<file path="src/rtl/systolic_mac_tile.sv">
// Systolic MAC tile: nibble-serial column/row word streams feed a TILE x TILE accumulator array.
// Words and control are re-serialised one block later so tiles chain edge-to-edge.
module systolic_mac_tile #(
    parameter int unsigned NIB   = 4,
    parameter int unsigned BEATS = 4,
    parameter int unsigned TILE  = 2,
    localparam int unsigned BW   = (BEATS > 1) ? $clog2(BEATS) : 1
) (
    input  logic           clk,
    input  logic           rst_n,
    input  logic           ena,
    input  logic [NIB-1:0] col_in,
    input  logic           col_ctrl_in,
    input  logic [NIB-1:0] row_in,
    input  logic           row_ctrl_in,
    output logic [NIB-1:0] col_out,
    output logic           col_ctrl_out,
    output logic [NIB-1:0] row_out,
    output logic           row_ctrl_out,
    output logic [BW-1:0]  beat
);
    localparam int unsigned WORD = NIB * BEATS;
    localparam int unsigned EW   = WORD / TILE;
    localparam int unsigned IW   = BEATS - 2;
    localparam int unsigned NACC = TILE * TILE;
    localparam logic [BW-1:0] LAST = BW'(BEATS - 1);

    logic [BW-1:0]            beat_q;
    logic [(BEATS-1)*NIB-1:0] col_buf_q, row_buf_q;
    logic [BEATS-2:0]         col_cbuf_q, row_cbuf_q;
    logic [WORD-1:0]          col_obuf_q, row_obuf_q;
    logic [BEATS-1:0]         col_cobuf_q, row_cobuf_q;
    logic [NIB-1:0]           col_out_q, row_out_q;
    logic                     col_ctrl_out_q, row_ctrl_out_q;
    logic [WORD-1:0]          acc_q [NACC];
    logic [WORD-1:0]          acc_d [NACC];

    logic            boundary;
    logic [WORD-1:0] col_word, row_word, col_rd, row_rd, col_oword, row_oword;
    logic [BEATS-1:0] col_cw, row_cw;
    logic [1:0]      col_op, row_op;
    logic [IW-1:0]   col_idx, row_idx;

    assign boundary = (beat_q == LAST);
    // The current nibble completes the word on the boundary beat.
    assign col_word = {col_buf_q, col_in};
    assign row_word = {row_buf_q, row_in};
    assign col_cw   = {col_cbuf_q, col_ctrl_in};
    assign row_cw   = {row_cbuf_q, row_ctrl_in};
    assign col_op   = col_cw[BEATS-1 -: 2];
    assign row_op   = row_cw[BEATS-1 -: 2];
    assign col_idx  = col_cw[IW-1:0];
    assign row_idx  = row_cw[IW-1:0];

    always_comb begin : read_mux
        col_rd = '0;
        row_rd = '0;
        for (int k = 0; k < NACC; k++) begin
            if (col_idx == IW'(k)) col_rd = acc_q[k];
            if (row_idx == IW'(k)) row_rd = acc_q[k];
        end
    end

    assign col_oword = (col_op == 2'b10) ? col_rd : col_word;
    assign row_oword = (row_op == 2'b10) ? row_rd : row_word;

    always_comb begin : acc_next
        logic [EW-1:0] a, b;
        a     = '0;
        b     = '0;
        acc_d = acc_q;
        for (int i = 0; i < TILE; i++) begin
            for (int j = 0; j < TILE; j++) begin
                a = col_word[WORD-1-j*EW -: EW];
                b = row_word[WORD-1-i*EW -: EW];
                if (row_op == 2'b01) begin
                    acc_d[i*TILE+j] = '0;
                end else if (col_op == 2'b01) begin
                    acc_d[i*TILE+j] = acc_q[i*TILE+j] + WORD'(a) * WORD'(b);
                end else if (col_op == 2'b11) begin
                    acc_d[i*TILE+j] = acc_q[i*TILE+j] ^ WORD'({a, b});
                end
            end
        end
    end

    always_ff @(posedge clk) begin
        if (!rst_n) begin
            beat_q         <= '0;
            col_buf_q      <= '0;
            row_buf_q      <= '0;
            col_cbuf_q     <= '0;
            row_cbuf_q     <= '0;
            col_obuf_q     <= '0;
            row_obuf_q     <= '0;
            col_cobuf_q    <= '0;
            row_cobuf_q    <= '0;
            col_out_q      <= '0;
            row_out_q      <= '0;
            col_ctrl_out_q <= 1'b0;
            row_ctrl_out_q <= 1'b0;
            for (int k = 0; k < NACC; k++) acc_q[k] <= '0;
        end else if (ena) begin
            beat_q <= boundary ? '0 : beat_q + BW'(1);
            if (boundary) begin
                acc_q          <= acc_d;
                col_out_q      <= col_oword[WORD-1 -: NIB];
                row_out_q      <= row_oword[WORD-1 -: NIB];
                col_obuf_q     <= col_oword << NIB;
                row_obuf_q     <= row_oword << NIB;
                col_ctrl_out_q <= col_cw[BEATS-1];
                row_ctrl_out_q <= row_cw[BEATS-1];
                col_cobuf_q    <= col_cw << 1;
                row_cobuf_q    <= row_cw << 1;
            end else begin
                col_buf_q      <= {col_buf_q[(BEATS-2)*NIB-1:0], col_in};
                row_buf_q      <= {row_buf_q[(BEATS-2)*NIB-1:0], row_in};
                col_cbuf_q     <= {col_cbuf_q[BEATS-3:0], col_ctrl_in};
                row_cbuf_q     <= {row_cbuf_q[BEATS-3:0], row_ctrl_in};
                col_out_q      <= col_obuf_q[WORD-1 -: NIB];
                row_out_q      <= row_obuf_q[WORD-1 -: NIB];
                col_obuf_q     <= col_obuf_q << NIB;
                row_obuf_q     <= row_obuf_q << NIB;
                col_ctrl_out_q <= col_cobuf_q[BEATS-1];
                row_ctrl_out_q <= row_cobuf_q[BEATS-1];
                col_cobuf_q    <= col_cobuf_q << 1;
                row_cobuf_q    <= row_cobuf_q << 1;
            end
        end
    end

    assign beat         = beat_q;
    assign col_out      = col_out_q;
    assign row_out      = row_out_q;
    assign col_ctrl_out = col_ctrl_out_q;
    assign row_ctrl_out = row_ctrl_out_q;

endmodule

</file>
<file path="config.mk">
export PLATFORM = ihp-sg13g2
export DESIGN_NAME = systolic_mac_tile
export DESIGN_NICKNAME = d
export VERILOG_FILES = /design/src/rtl/systolic_mac_tile.sv
export SDC_FILE = /design/constraint.sdc
export NUM_CORES = 1
export LEC_CHECK = 0
export BUFFER_PORTS_ARGS = -buffer_cell sg13g2_buf_4
export CORE_UTILIZATION = 30
export DETAILED_ROUTE_END_ITERATION = 8
export PLACE_DENSITY = 0.51
export SETUP_SLACK_MARGIN = 0.1
export SLEW_MARGIN = 40
export SYNTH_ARGS = -nofsm -noshare
export SYNTH_HDL_FRONTEND = slang
export SYNTH_SLANG_ARGS = --single-unit
export TNS_END_PERCENT = 100
</file>
<file path="constraint.sdc">
create_clock -name clk -period 6.84 [get_ports clk]
set_input_delay 1.026 -clock clk [delete_from_list [all_inputs] [get_ports clk]]
set_output_delay 1.026 -clock clk [all_outputs]
set_load 0.05 [all_outputs]
</file>
==> results of run 1 <==
-- kinds of logic (layout without fill, tap and decap cells) --
group / after synthesis / after routing / share of synthesized area, %
mux: 66 / 66 / 4.66
compound gates: 783 / 783 / 19.8
other cells: 1 / 136 / 0.0184
xor+xnor: 505 / 505 / 18.6
buf+inv: 496 / 410 / 10.4
simple gates: 1403 / 1403 / 29.5
flops: 136 / 136 / 16.9
-- metal layers --
| layer | vias up | GRT usage (%) | part of all wire (%) |
|---|---|---|---|
| Metal1 | 11400 | - | - |
| Metal2 | 10300 | 20.2 | 52 |
| Metal3 | 525 | 13.1 | 44 |
| Metal4 | 0 | 0.180 | 4.0 |
| Metal5 | - | 0 | 0 |
-- stage by stage --
step                power, mW  area, um^2  instances
floorplan                1.40       40300       3525
global placement         1.48       38800       3382
detailed placement       1.48       38800       3382
CTS                      2.90       41100       3439
global route             2.99       41100       3439
finish                   2.90       41100       3439
-- power by group --
part | switching (mW) | internal (mW)
combinational | 0.237 | 0.136
sequential | 0.0124 | 1.09
clock | 0.376 | 1.04
total | 0.625 | 2.27
-- Yosys cell counts, types with 3 or more instances --
cell type | count | area (um^2)
nand2_1 | 492 | 3570
xnor2_1 | 383 | 5560
o21ai_1 | 349 | 3170
nor2_1 | 324 | 2350
buf_1 | 302 | 2190
a21oi_1 | 222 | 2010
dfrbpq_1 | 136 | 6660
nand3_1 | 131 | 1190
xor2_1 | 122 | 1770
a22oi_1 | 100 | 1080
nor3_1 | 89 | 807
and2_1 | 80 | 726
inv_1 | 79 | 430
buf_2 | 67 | 608
or2_1 | 62 | 562
a221oi_1 | 56 | 813
nor2b_1 | 56 | 508
a21o_1 | 53 | 673
nand2b_1 | 52 | 472
nand4_1 | 37 | 403
mux2_1 | 34 | 617
mux4_1 | 32 | 1220
buf_4 | 30 | 435
nand3b_1 | 25 | 318
buf_8 | 17 | 401
nor4_1 | 16 | 174
and3_1 | 12 | 152
or3_1 | 7 | 88.9
nand2_2 | 6 | 65.3
or4_1 | 5 | 72.6
nor4_2 | 4 | 87.1
a21oi_2 | 3 | 43.5
and4_1 | 3 | 43.5
-- final timing paths --
path | cells past startpoint | to | startpoint | slack (ps)
worst max-delay path | 21 | acc_q[47] | col_in[0] | 2420
worst min-delay path | 2 | col_cobuf_q[1] | col_cobuf_q[1] | 300
worst max register to register | 19 | acc_q[63] | row_buf_q[7] | 2570
worst min register to register | 2 | col_cobuf_q[1] | col_cobuf_q[1] | 300
-- final cells by class --
type | count | area, um^2
Tie cell | 136 | 987
Clock inverter | 8 | 43.5
Inverter | 79 | 430
Timing Repair Buffer | 274 | 2160
Multi-Input combinational cell | 2757 | 28600
Sequential cell | 136 | 6660
Fill cell | 8957 | 88900
Clock buffer | 49 | 2220
-- critical path, cell delays in order --
cell and delay, ps:
buf_4 80, buf_1 150, buf_1 160, buf_1 180
buf_1 200, nand2_1 130, xnor2_1 180, nor4_1 160
a22oi_1 90, or4_1 200, a221oi_1 320, and3_1 190
o21ai_1 180, a221oi_1 300, a21oi_1 220, nor4_1 220
nor3_1 100, a22oi_1 90, xor2_1 150, mux2_1 180
a21oi_1 70
-- sequential cells by signal (all words and copies together), names as in the netlist --
signal        flops
col_buf_q        12
acc_q            64
row_obuf_q       12
col_cobuf_q       3
row_cbuf_q        3
col_out           4
col_ctrl_out      1
row_buf_q        12
col_obuf_q       12
row_ctrl_out      1
row_out           4
beat              2
col_cbuf_q        3
row_cobuf_q       3
==> metrics, run 1 <==
Slew Viols, Final=0; hpwl dp=83000 um; Max-Cap Viols=0; Pre-Repair DR Iteration Count=5; synthesized area per cell=11.6 um^2; postcts setup bufs=0; die width=397 um; Max Freq=226 MHz; CTS tree=done; worst skew pair latency=310 ps; DRT iter0 DRCs=1290; Clk pin slew, worst setup/hold paths=20 ps; # nets final=3446; Die Height=397 um; Routability Congestion=0.513; ANT cells=0; first-pass GRT wire length=153000 um; post-layout util=31.6%; vias=22200; Max Buffers Root-to-Sink=3; wire length on Metal4=4070 um; Slew Limit Headroom=81.5%; Period Utilization, post-route=64.6%; hold_buf cts=0; initial antenna violation count=0; Final Critical Period=4420 ps; worst setup margin=2420 ps; synthesized area=0.0394 mm^2; maximum VDD drop=3.24 mV; Place WS=2170 ps; drc violations=0; CP Max Fanout=8; vias in the first global route=21400; CP arrival=4600 ps; setup TNS=0 ps; Syn Inst Count=3390; most frequent cells in the layout=nand2_1, xnor2_1, o21ai_1, nor2_1, buf_1; failing checks=max-fanout violations; Initial Util=30.3%; hold slack final=303 ps; Port Buf Inserts=24; routed length per instance=29.5 um; post-cts sizing count=0; global route overflow=0; layout cell share with drive strength beyond 1=2.56%; CTS root buf=buf_16; CP Capture Type=flop; P_leak=5680 nW; n_taps=0; number of clock sinks=136; TritonCTS Buffers=49; CP Launch Type=input port; RSZ-0062 raised after global routing=no; post-synthesis sequential area ratio=16.9%; status=finished with violations; full die area=0.158 mm^2; PwrDens=70.6 mW/mm^2; H-tree level count=5; max-fanout violation count=1; Yosys reg bits=136; Clock Skew=24.0 ps; crit path kind=in -> reg; # setup viols final=0; most common cell after layout, fill and taps aside=nand2_1; Metal3 routed WL=45100 um; Synth cell types=36; final wirelength=102000 um; worst slew pin tran=463 ps; Final Hold Fails=0; I/O pins=25; CP required=7020 ps; commonest register cell after synthesis=dfrbpq_1; Vias/cell=6.46; GRT Overall Usage=8.21%; Min-Delay Path Class=reg -> reg; floorplan row count=95; Area Overhead vs Synth=4.39%; Core Box Area=0.130 mm^2; Ys Warns=1; Metal2 Routed Length=52400 um; largest net degree at the start of global routing=17; remaining antenna violation count=0
Power figures use the tool's default switching activity.
==> inputs of run 2 (changes only) <==
PLACE_DENSITY = 0.53   (was 0.51)
clock period = 3.59 ns   (was 6.84 ns; I/O delays follow)
==> run 2 against run 1 <==
  * The run still ends with max-fanout violations unresolved
  * Combinational power is 100% higher
  * Largest power group unchanged
  * Critical path depth is 1 lower
  * Critical endpoint unchanged
  * Clock skew is 2.6 ps higher
  * Clock power is 89% higher
  * Cell count is 5.7% higher
  * Routed wire length is 0.23% higher
  * Sequential power is 90% higher
  * Worst hold slack better by 1.4 ps
  * Design area is 4.1% higher
==> metrics, run 2 (synthesized netlist as in run 1, its figures left out) <==
failing checks=max-fanout violations; R2R setup slack=290 ps (-2280 ps); Metal2 Routed Length=50500 um (-3.6%); Period Utilization, post-route=91.8%; Final Critical Period=3300 ps; hold_buf cts=0 (unchanged); CP Launch Type=flop; # setup viols final=0 (unchanged); number of clock sinks=136 (unchanged); # nets final=3641 (+5.7%); DRT iter0 DRCs=1253 (-2.9%); initial antenna violation count=0 (unchanged); RSZ-0062 raised after global routing=yes; ANT cells=0 (unchanged); Area Overhead vs Synth=8.63%; Clk pin slew, worst setup/hold paths=20 ps (about the same); reg2reg path depth=20 (+1); floorplan row count=95 (unchanged); most frequent cells in the layout=nand2_1, buf_1, xnor2_1, o21ai_1, nor2_1; layout cell share with drive strength beyond 1=4.18% (+1.6 points); Clock Skew=26.6 ps (+2.58 ps); first-pass GRT wire length=152000 um (-0.39%); status=finished with violations; Initial Util=30.3% (unchanged); Die Height=397 um (unchanged); n_taps=0 (unchanged); worst skew pair latency=310 ps (about the same); CTS tree=done; CP Max Fanout=7 (-1); worst slew pin tran=612 ps (+150 ps); CTS root buf=buf_16; placed instance count=3560 (+5.3%); drc violations=0 (unchanged); Biggest register=acc_q; crit path kind=reg -> reg; Core Box Area=0.130 mm^2 (unchanged); number of flip-flops in the largest register=64 (unchanged); I/O pins=25 (unchanged); max-fanout violation count=1 (unchanged); Min-Delay Path Class=reg -> reg; Max Buffers Root-to-Sink=3 (unchanged); Metal3 routed WL=46100 um (+2.1%); Finished Layout Cells=3634 (+5.7%); maximum VDD drop=7.16 mV (+120%); vias=22800 (+2.7%); PwrDens=130 mW/mm^2 (+84%); Routability Congestion=0.490 (-4.5%); Max Freq=303 MHz; remaining antenna violation count=0 (unchanged); worst hold stages=2 (unchanged); CP Capture Type=flop; CP required=3750 ps (-3270 ps); routed length per instance=28.0 um (-5.1%); global route overflow=0 (unchanged); most common cell after layout, fill and taps aside=nand2_1; Slew Limit Headroom=75.6% (-6.0 points); Pre-Repair DR Iteration Count=6 (+1); TritonCTS Buffers=49 (unchanged); Final Hold Fails=0 (unchanged); vias in the first global route=21800 (+1.8%); CP arrival=3460 ps (-1140 ps); largest net degree at the start of global routing=17 (unchanged); final wirelength=102000 um (+0.23%); full die area=0.158 mm^2 (unchanged); H-tree level count=5 (unchanged); Port Buf Inserts=24 (unchanged); Fillers=8890 (-0.75%); GRT Overall Usage=8.15% (-0.058 points); P_leak=5590 nW (-1.6%); Slew Viols, Final=0 (unchanged); post-layout util=32.9% (+1.3 points); die width=397 um (unchanged); hpwl dp=84400 um (+1.7%); wire length on Metal4=5110 um (+25%); Max-Cap Viols=0 (unchanged); Vias/cell=6.28 (-2.8%)
## run 2: routing by layer
metal,vias up,track usage [%],share of wire (%)
Metal5,-,0,0.10
Metal4,6,0.263,5.0
Metal3,639,13.4,45
Metal2,10400,19.5,50
Metal1,11800,-,-
## run 2: through the flow
stage | TNS (ps) | power [mW] | setup slack [ps] | hold slack, ps | cell area, um^2
2_1_floorplan | 0 | 2.67 | 338 | 279 | 40300
3_3_place_gp | -22.4 | 2.87 | -22.4 | 291 | 40300
3_5_place_dp | -14.1 | 2.87 | -14.1 | 295 | 40300
4_1_cts | 0 | 5.57 | 187 | 301 | 42600
5_1_grt | 0 | 5.73 | 88.0 | 326 | 42800
6_report | 0 | 5.56 | 293 | 304 | 42800
## run 2: area by class of cell
cell class / instances / area, um^2 / area share [%]
Multi-Input combinational cell: 2757 / 28600 / 66.9
Clock inverter: 8 / 43.5 / 0.102
Sequential cell: 136 / 6670 / 15.6
Tie cell: 136 / 987 / 2.31
Timing Repair Buffer: 469 / 3820 / 8.93
Inverter: 79 / 430 / 1.01
Clock buffer: 49 / 2220 / 5.20
## run 2: power by group
group	total (mW)	switching [mW]	internal (mW)
logic	0.761	0.466	0.295
clock network	2.69	0.708	1.98
registers	2.11	0.0217	2.09
total	5.56	1.19	4.36
## run 2: worst paths after layout
| path | startpoint | to |
|---|---|---|
| worst max-delay path | row_buf_q[4] | acc_q[47] |
| worst min register to register | col_cobuf_q[1] | col_cobuf_q[1] |
| worst max register to register | row_buf_q[4] | acc_q[47] |
| worst min-delay path | col_cobuf_q[1] | col_cobuf_q[1] |
## run 2: worst max-delay path, stage by stage (launching register included)
cell and delay (ps):
dfrbpq_1 210, buf_2 170, buf_2 190, buf_1 160, nand2_1 100, o21ai_1 210, xnor2_1 150, xnor2_1 170
xnor2_1 140, xnor2_1 150, xnor2_1 180, buf_1 140, a22oi_1 100, a21oi_1 180, a22oi_1 170, nor4_1 170
nor3_1 90, a22oi_1 100, xor2_1 130, mux2_1 170, a21oi_1 80
## run 2: what timing repair did
action / in CTS / in global routing
endpoints found under the hold margin: 0 / 0
setup buffers: 0 / 17
endpoints found under the setup margin: 0 / 15
gates resized for setup: 0 / 12
==> inputs of run 3 (changes only) <==
CORE_ASPECT_RATIO = 1.5   (was unset)
GPL_ROUTABILITY_DRIVEN = 1   (was unset)
GPL_TIMING_DRIVEN = 0   (was unset)
==> run 3 against run 2 <==
  * Die area increased by 0.33%
  * Cell count increased by 12%
  * Clock skew decreased by 17 ps
  * The run still ends with max-fanout violations unresolved
  * Combinational power increased by 35%
  * Global-route usage increased by 3.0 points
  * Maximum frequency decreased by 7.8%
  * Critical path depth increased by 7
  * Routed wire length increased by 39%
  * First-iteration DRC count increased by 91%
  * Highest routed layer unchanged
  * Non-clock buffer count increased by 430
  * Sequential cell count unchanged
==> metrics, run 3 (synthesized netlist as in run 1, its figures left out) <==
Vias/cell=6.60 (+5.1%); first-pass GRT wire length=193000 um (+27%); I/O pins=25 (unchanged); DRT iter0 DRCs=2388 (+91%); ANT cells=0 (unchanged); CP arrival=3740 ps (+280 ps); CP Launch Type=input port; setup TNS=0 ps (unchanged); Slew Limit Headroom=81.1% (+5.5 points); crit path from=col_in[1]; floorplan row count=117 (+23%); vias=26800 (+18%); Slew Viols, Final=0 (unchanged); DP Area=0.0419 mm^2 (+3.8%); most frequent cells in the layout=buf_1, nand2_1, xnor2_1, o21ai_1, nor2_1; layout cell share with drive strength beyond 1=10.4% (+6.3 points); drc violations=0 (unchanged); most common cell after layout, fill and taps aside=buf_1; clock group share of total power=46.6% (-1.8 points); sequential cell area=0.00666 mm^2 (about the same); initial antenna violation count=0 (unchanged); full die area=0.158 mm^2 (+0.33%); CTS tree=done; Pre-Repair DR Iteration Count=5 (-1); Pint=4.49 mW (+3.0%); Final Critical Period=3580 ps (+281 ps); die width=331 um (-17%); number of clock sinks=136 (unchanged); Max Buffers Root-to-Sink=3 (unchanged); Sw Pwr=1.35 mW (+13%); sequential power share=35.8% (-2.1 points); maximum VDD drop=5.70 mV (-20%); Max Freq=280 MHz (-7.8%); hold slack final=302 ps (-1.67 ps); multi-input logic area=0.0289 mm^2 (+1.0%); H-tree level count=5 (unchanged); n_taps=0 (unchanged); worst slew pin tran=475 ps (-137 ps); GRT Overall Usage=11.1% (+3.0 points); Max-Cap Viols=0 (unchanged); Biggest register=acc_q; worst skew pair latency=300 ps (about the same); largest net degree at the start of global routing=17 (unchanged); vias in the first global route=23500 (+7.6%); TritonCTS Buffers=49 (unchanged); P_leak=5350 nW (-4.3%); remaining antenna violation count=0 (unchanged); Fillers=8777 (-1.3%); Metal2 Routed Length=69200 um (+37%); CP required=3760 ps (about the same); final instance area=0.0485 mm^2 (+13%); Die Height=479 um (+20%); CTS root buf=buf_16; # setup viols final=0 (unchanged); routed length per instance=34.8 um (+24%); max-fanout violation count=1 (unchanged); status=finished with violations; Final Hold Fails=0 (unchanged); Hold Startpoint=row_cobuf_q[1]; hold_buf cts=0 (unchanged); hpwl dp=115000 um (+36%); number of flip-flops in the largest register=64 (unchanged); Area Overhead vs Synth=23.3%; switching portion of total power=23.1% (+1.6 points); Period Utilization, post-route=99.7% (+7.8 points); Min-Delay Path Class=reg -> reg; reg-to-reg startpoint=row_buf_q[5]; Clk pin slew, worst setup/hold paths=20 ps (about the same); PwrDens=120 mW/mm^2 (-7.3%); CP Capture Type=flop; CP Max Fanout=4 (-3); Metal3 routed WL=49600 um (+7.6%); Logic pwr share=17.6% (+3.9 points); max layer used=Metal5; RSZ-0062 raised after global routing=yes; crit path kind=in -> reg; failing checks=max-fanout violations; Core Box Area=0.131 mm^2 (+0.45%); final wirelength=141000 um (+39%); # nets final=4071 (+12%); Initial Util=30.2% (-0.14 points); Port Buf Inserts=15 (-38%); Clock Skew=9.19 ps (-17.4 ps); global route overflow=0 (unchanged); Routability Congestion=0.554 (+13%); post-layout util=37.2% (+4.3 points); wire length on Metal4=22200 um (+330%)
[run 3: cell types whose count changed in the layout (fill, tap and decap cells not counted), sizes merged]
cell | previous run | this run
buf | 518 | 948
[run 3: final timing paths]
path	end	slack (ps)	depth (start not counted)
hold reg to reg	row_cobuf_q[1]	300	2
setup reg to reg	acc_q[47]	80	26
setup / recovery	acc_q[47]	10	27
hold / removal	row_cobuf_q[1]	300	2
[run 3: routing by layer]
layer | GRT usage (%) | up-vias
Metal3 | 14.2 | 1625
Metal5 | 0 | -
Metal1 | - | 12700
Metal2 | 28.0 | 12400
Metal4 | 3.94 | 66
[run 3: timing repair]
action,CTS,global route
setup endpoints to repair,33,24
pin swaps,68,151
setup buffers,99,188
hold endpoints to repair,0,0
resized for setup,208,161
[run 3: power groups by stage]
stage	logic [mW]	registers [mW]	clock network, mW
after CTS	0.910	2.09	2.72
after global routing	1.10	2.09	2.80
after global placement	0.788	2.11	0
after detailed placement	0.847	2.11	0
after floorplan	0.553	2.11	0
final	1.03	2.09	2.73
[run 3: cell type report]
type	instances	share of cell area, %
timing repair buffer	482	10.3
clock buffer	49	4.58
clock inverter	8	0.0897
multi-input combinational	2757	59.5
buffer	417	8.79
sequential	136	13.7
tie	136	2.03
inverter	79	0.905
[run 3: critical path: stages]
cell      delay (ps)
buf_16            60
buf_16            70
buf_16            70
buf_16            70
buf_16            70
buf_16            70
buf_16            70
xnor2_1           70
nand4_1          110
buf_2            140
nor4_2           160
a22oi_1          120
or4_1            180
a221oi_1         260
buf_2            160
and3_1           110
o21ai_1           60
buf_4             90
a221oi_1         120
buf_2            130
a22oi_1          130
nor4_2           150
nor3_2            80
a22oi_1          210
xor2_1           190
mux2_1           190
a21oi_1           70
[run 3: through the flow]
step | cells | power [mW] | worst slack [ps]
2_1_floorplan | 3525 | 2.67 | 338
3_3_place_gp | 3540 | 2.89 | -626
3_5_place_dp | 3720 | 2.95 | -1380
4_1_cts | 3876 | 5.72 | 28.2
5_1_grt | 4064 | 5.99 | -151
6_report | 4064 | 5.85 | 12.5
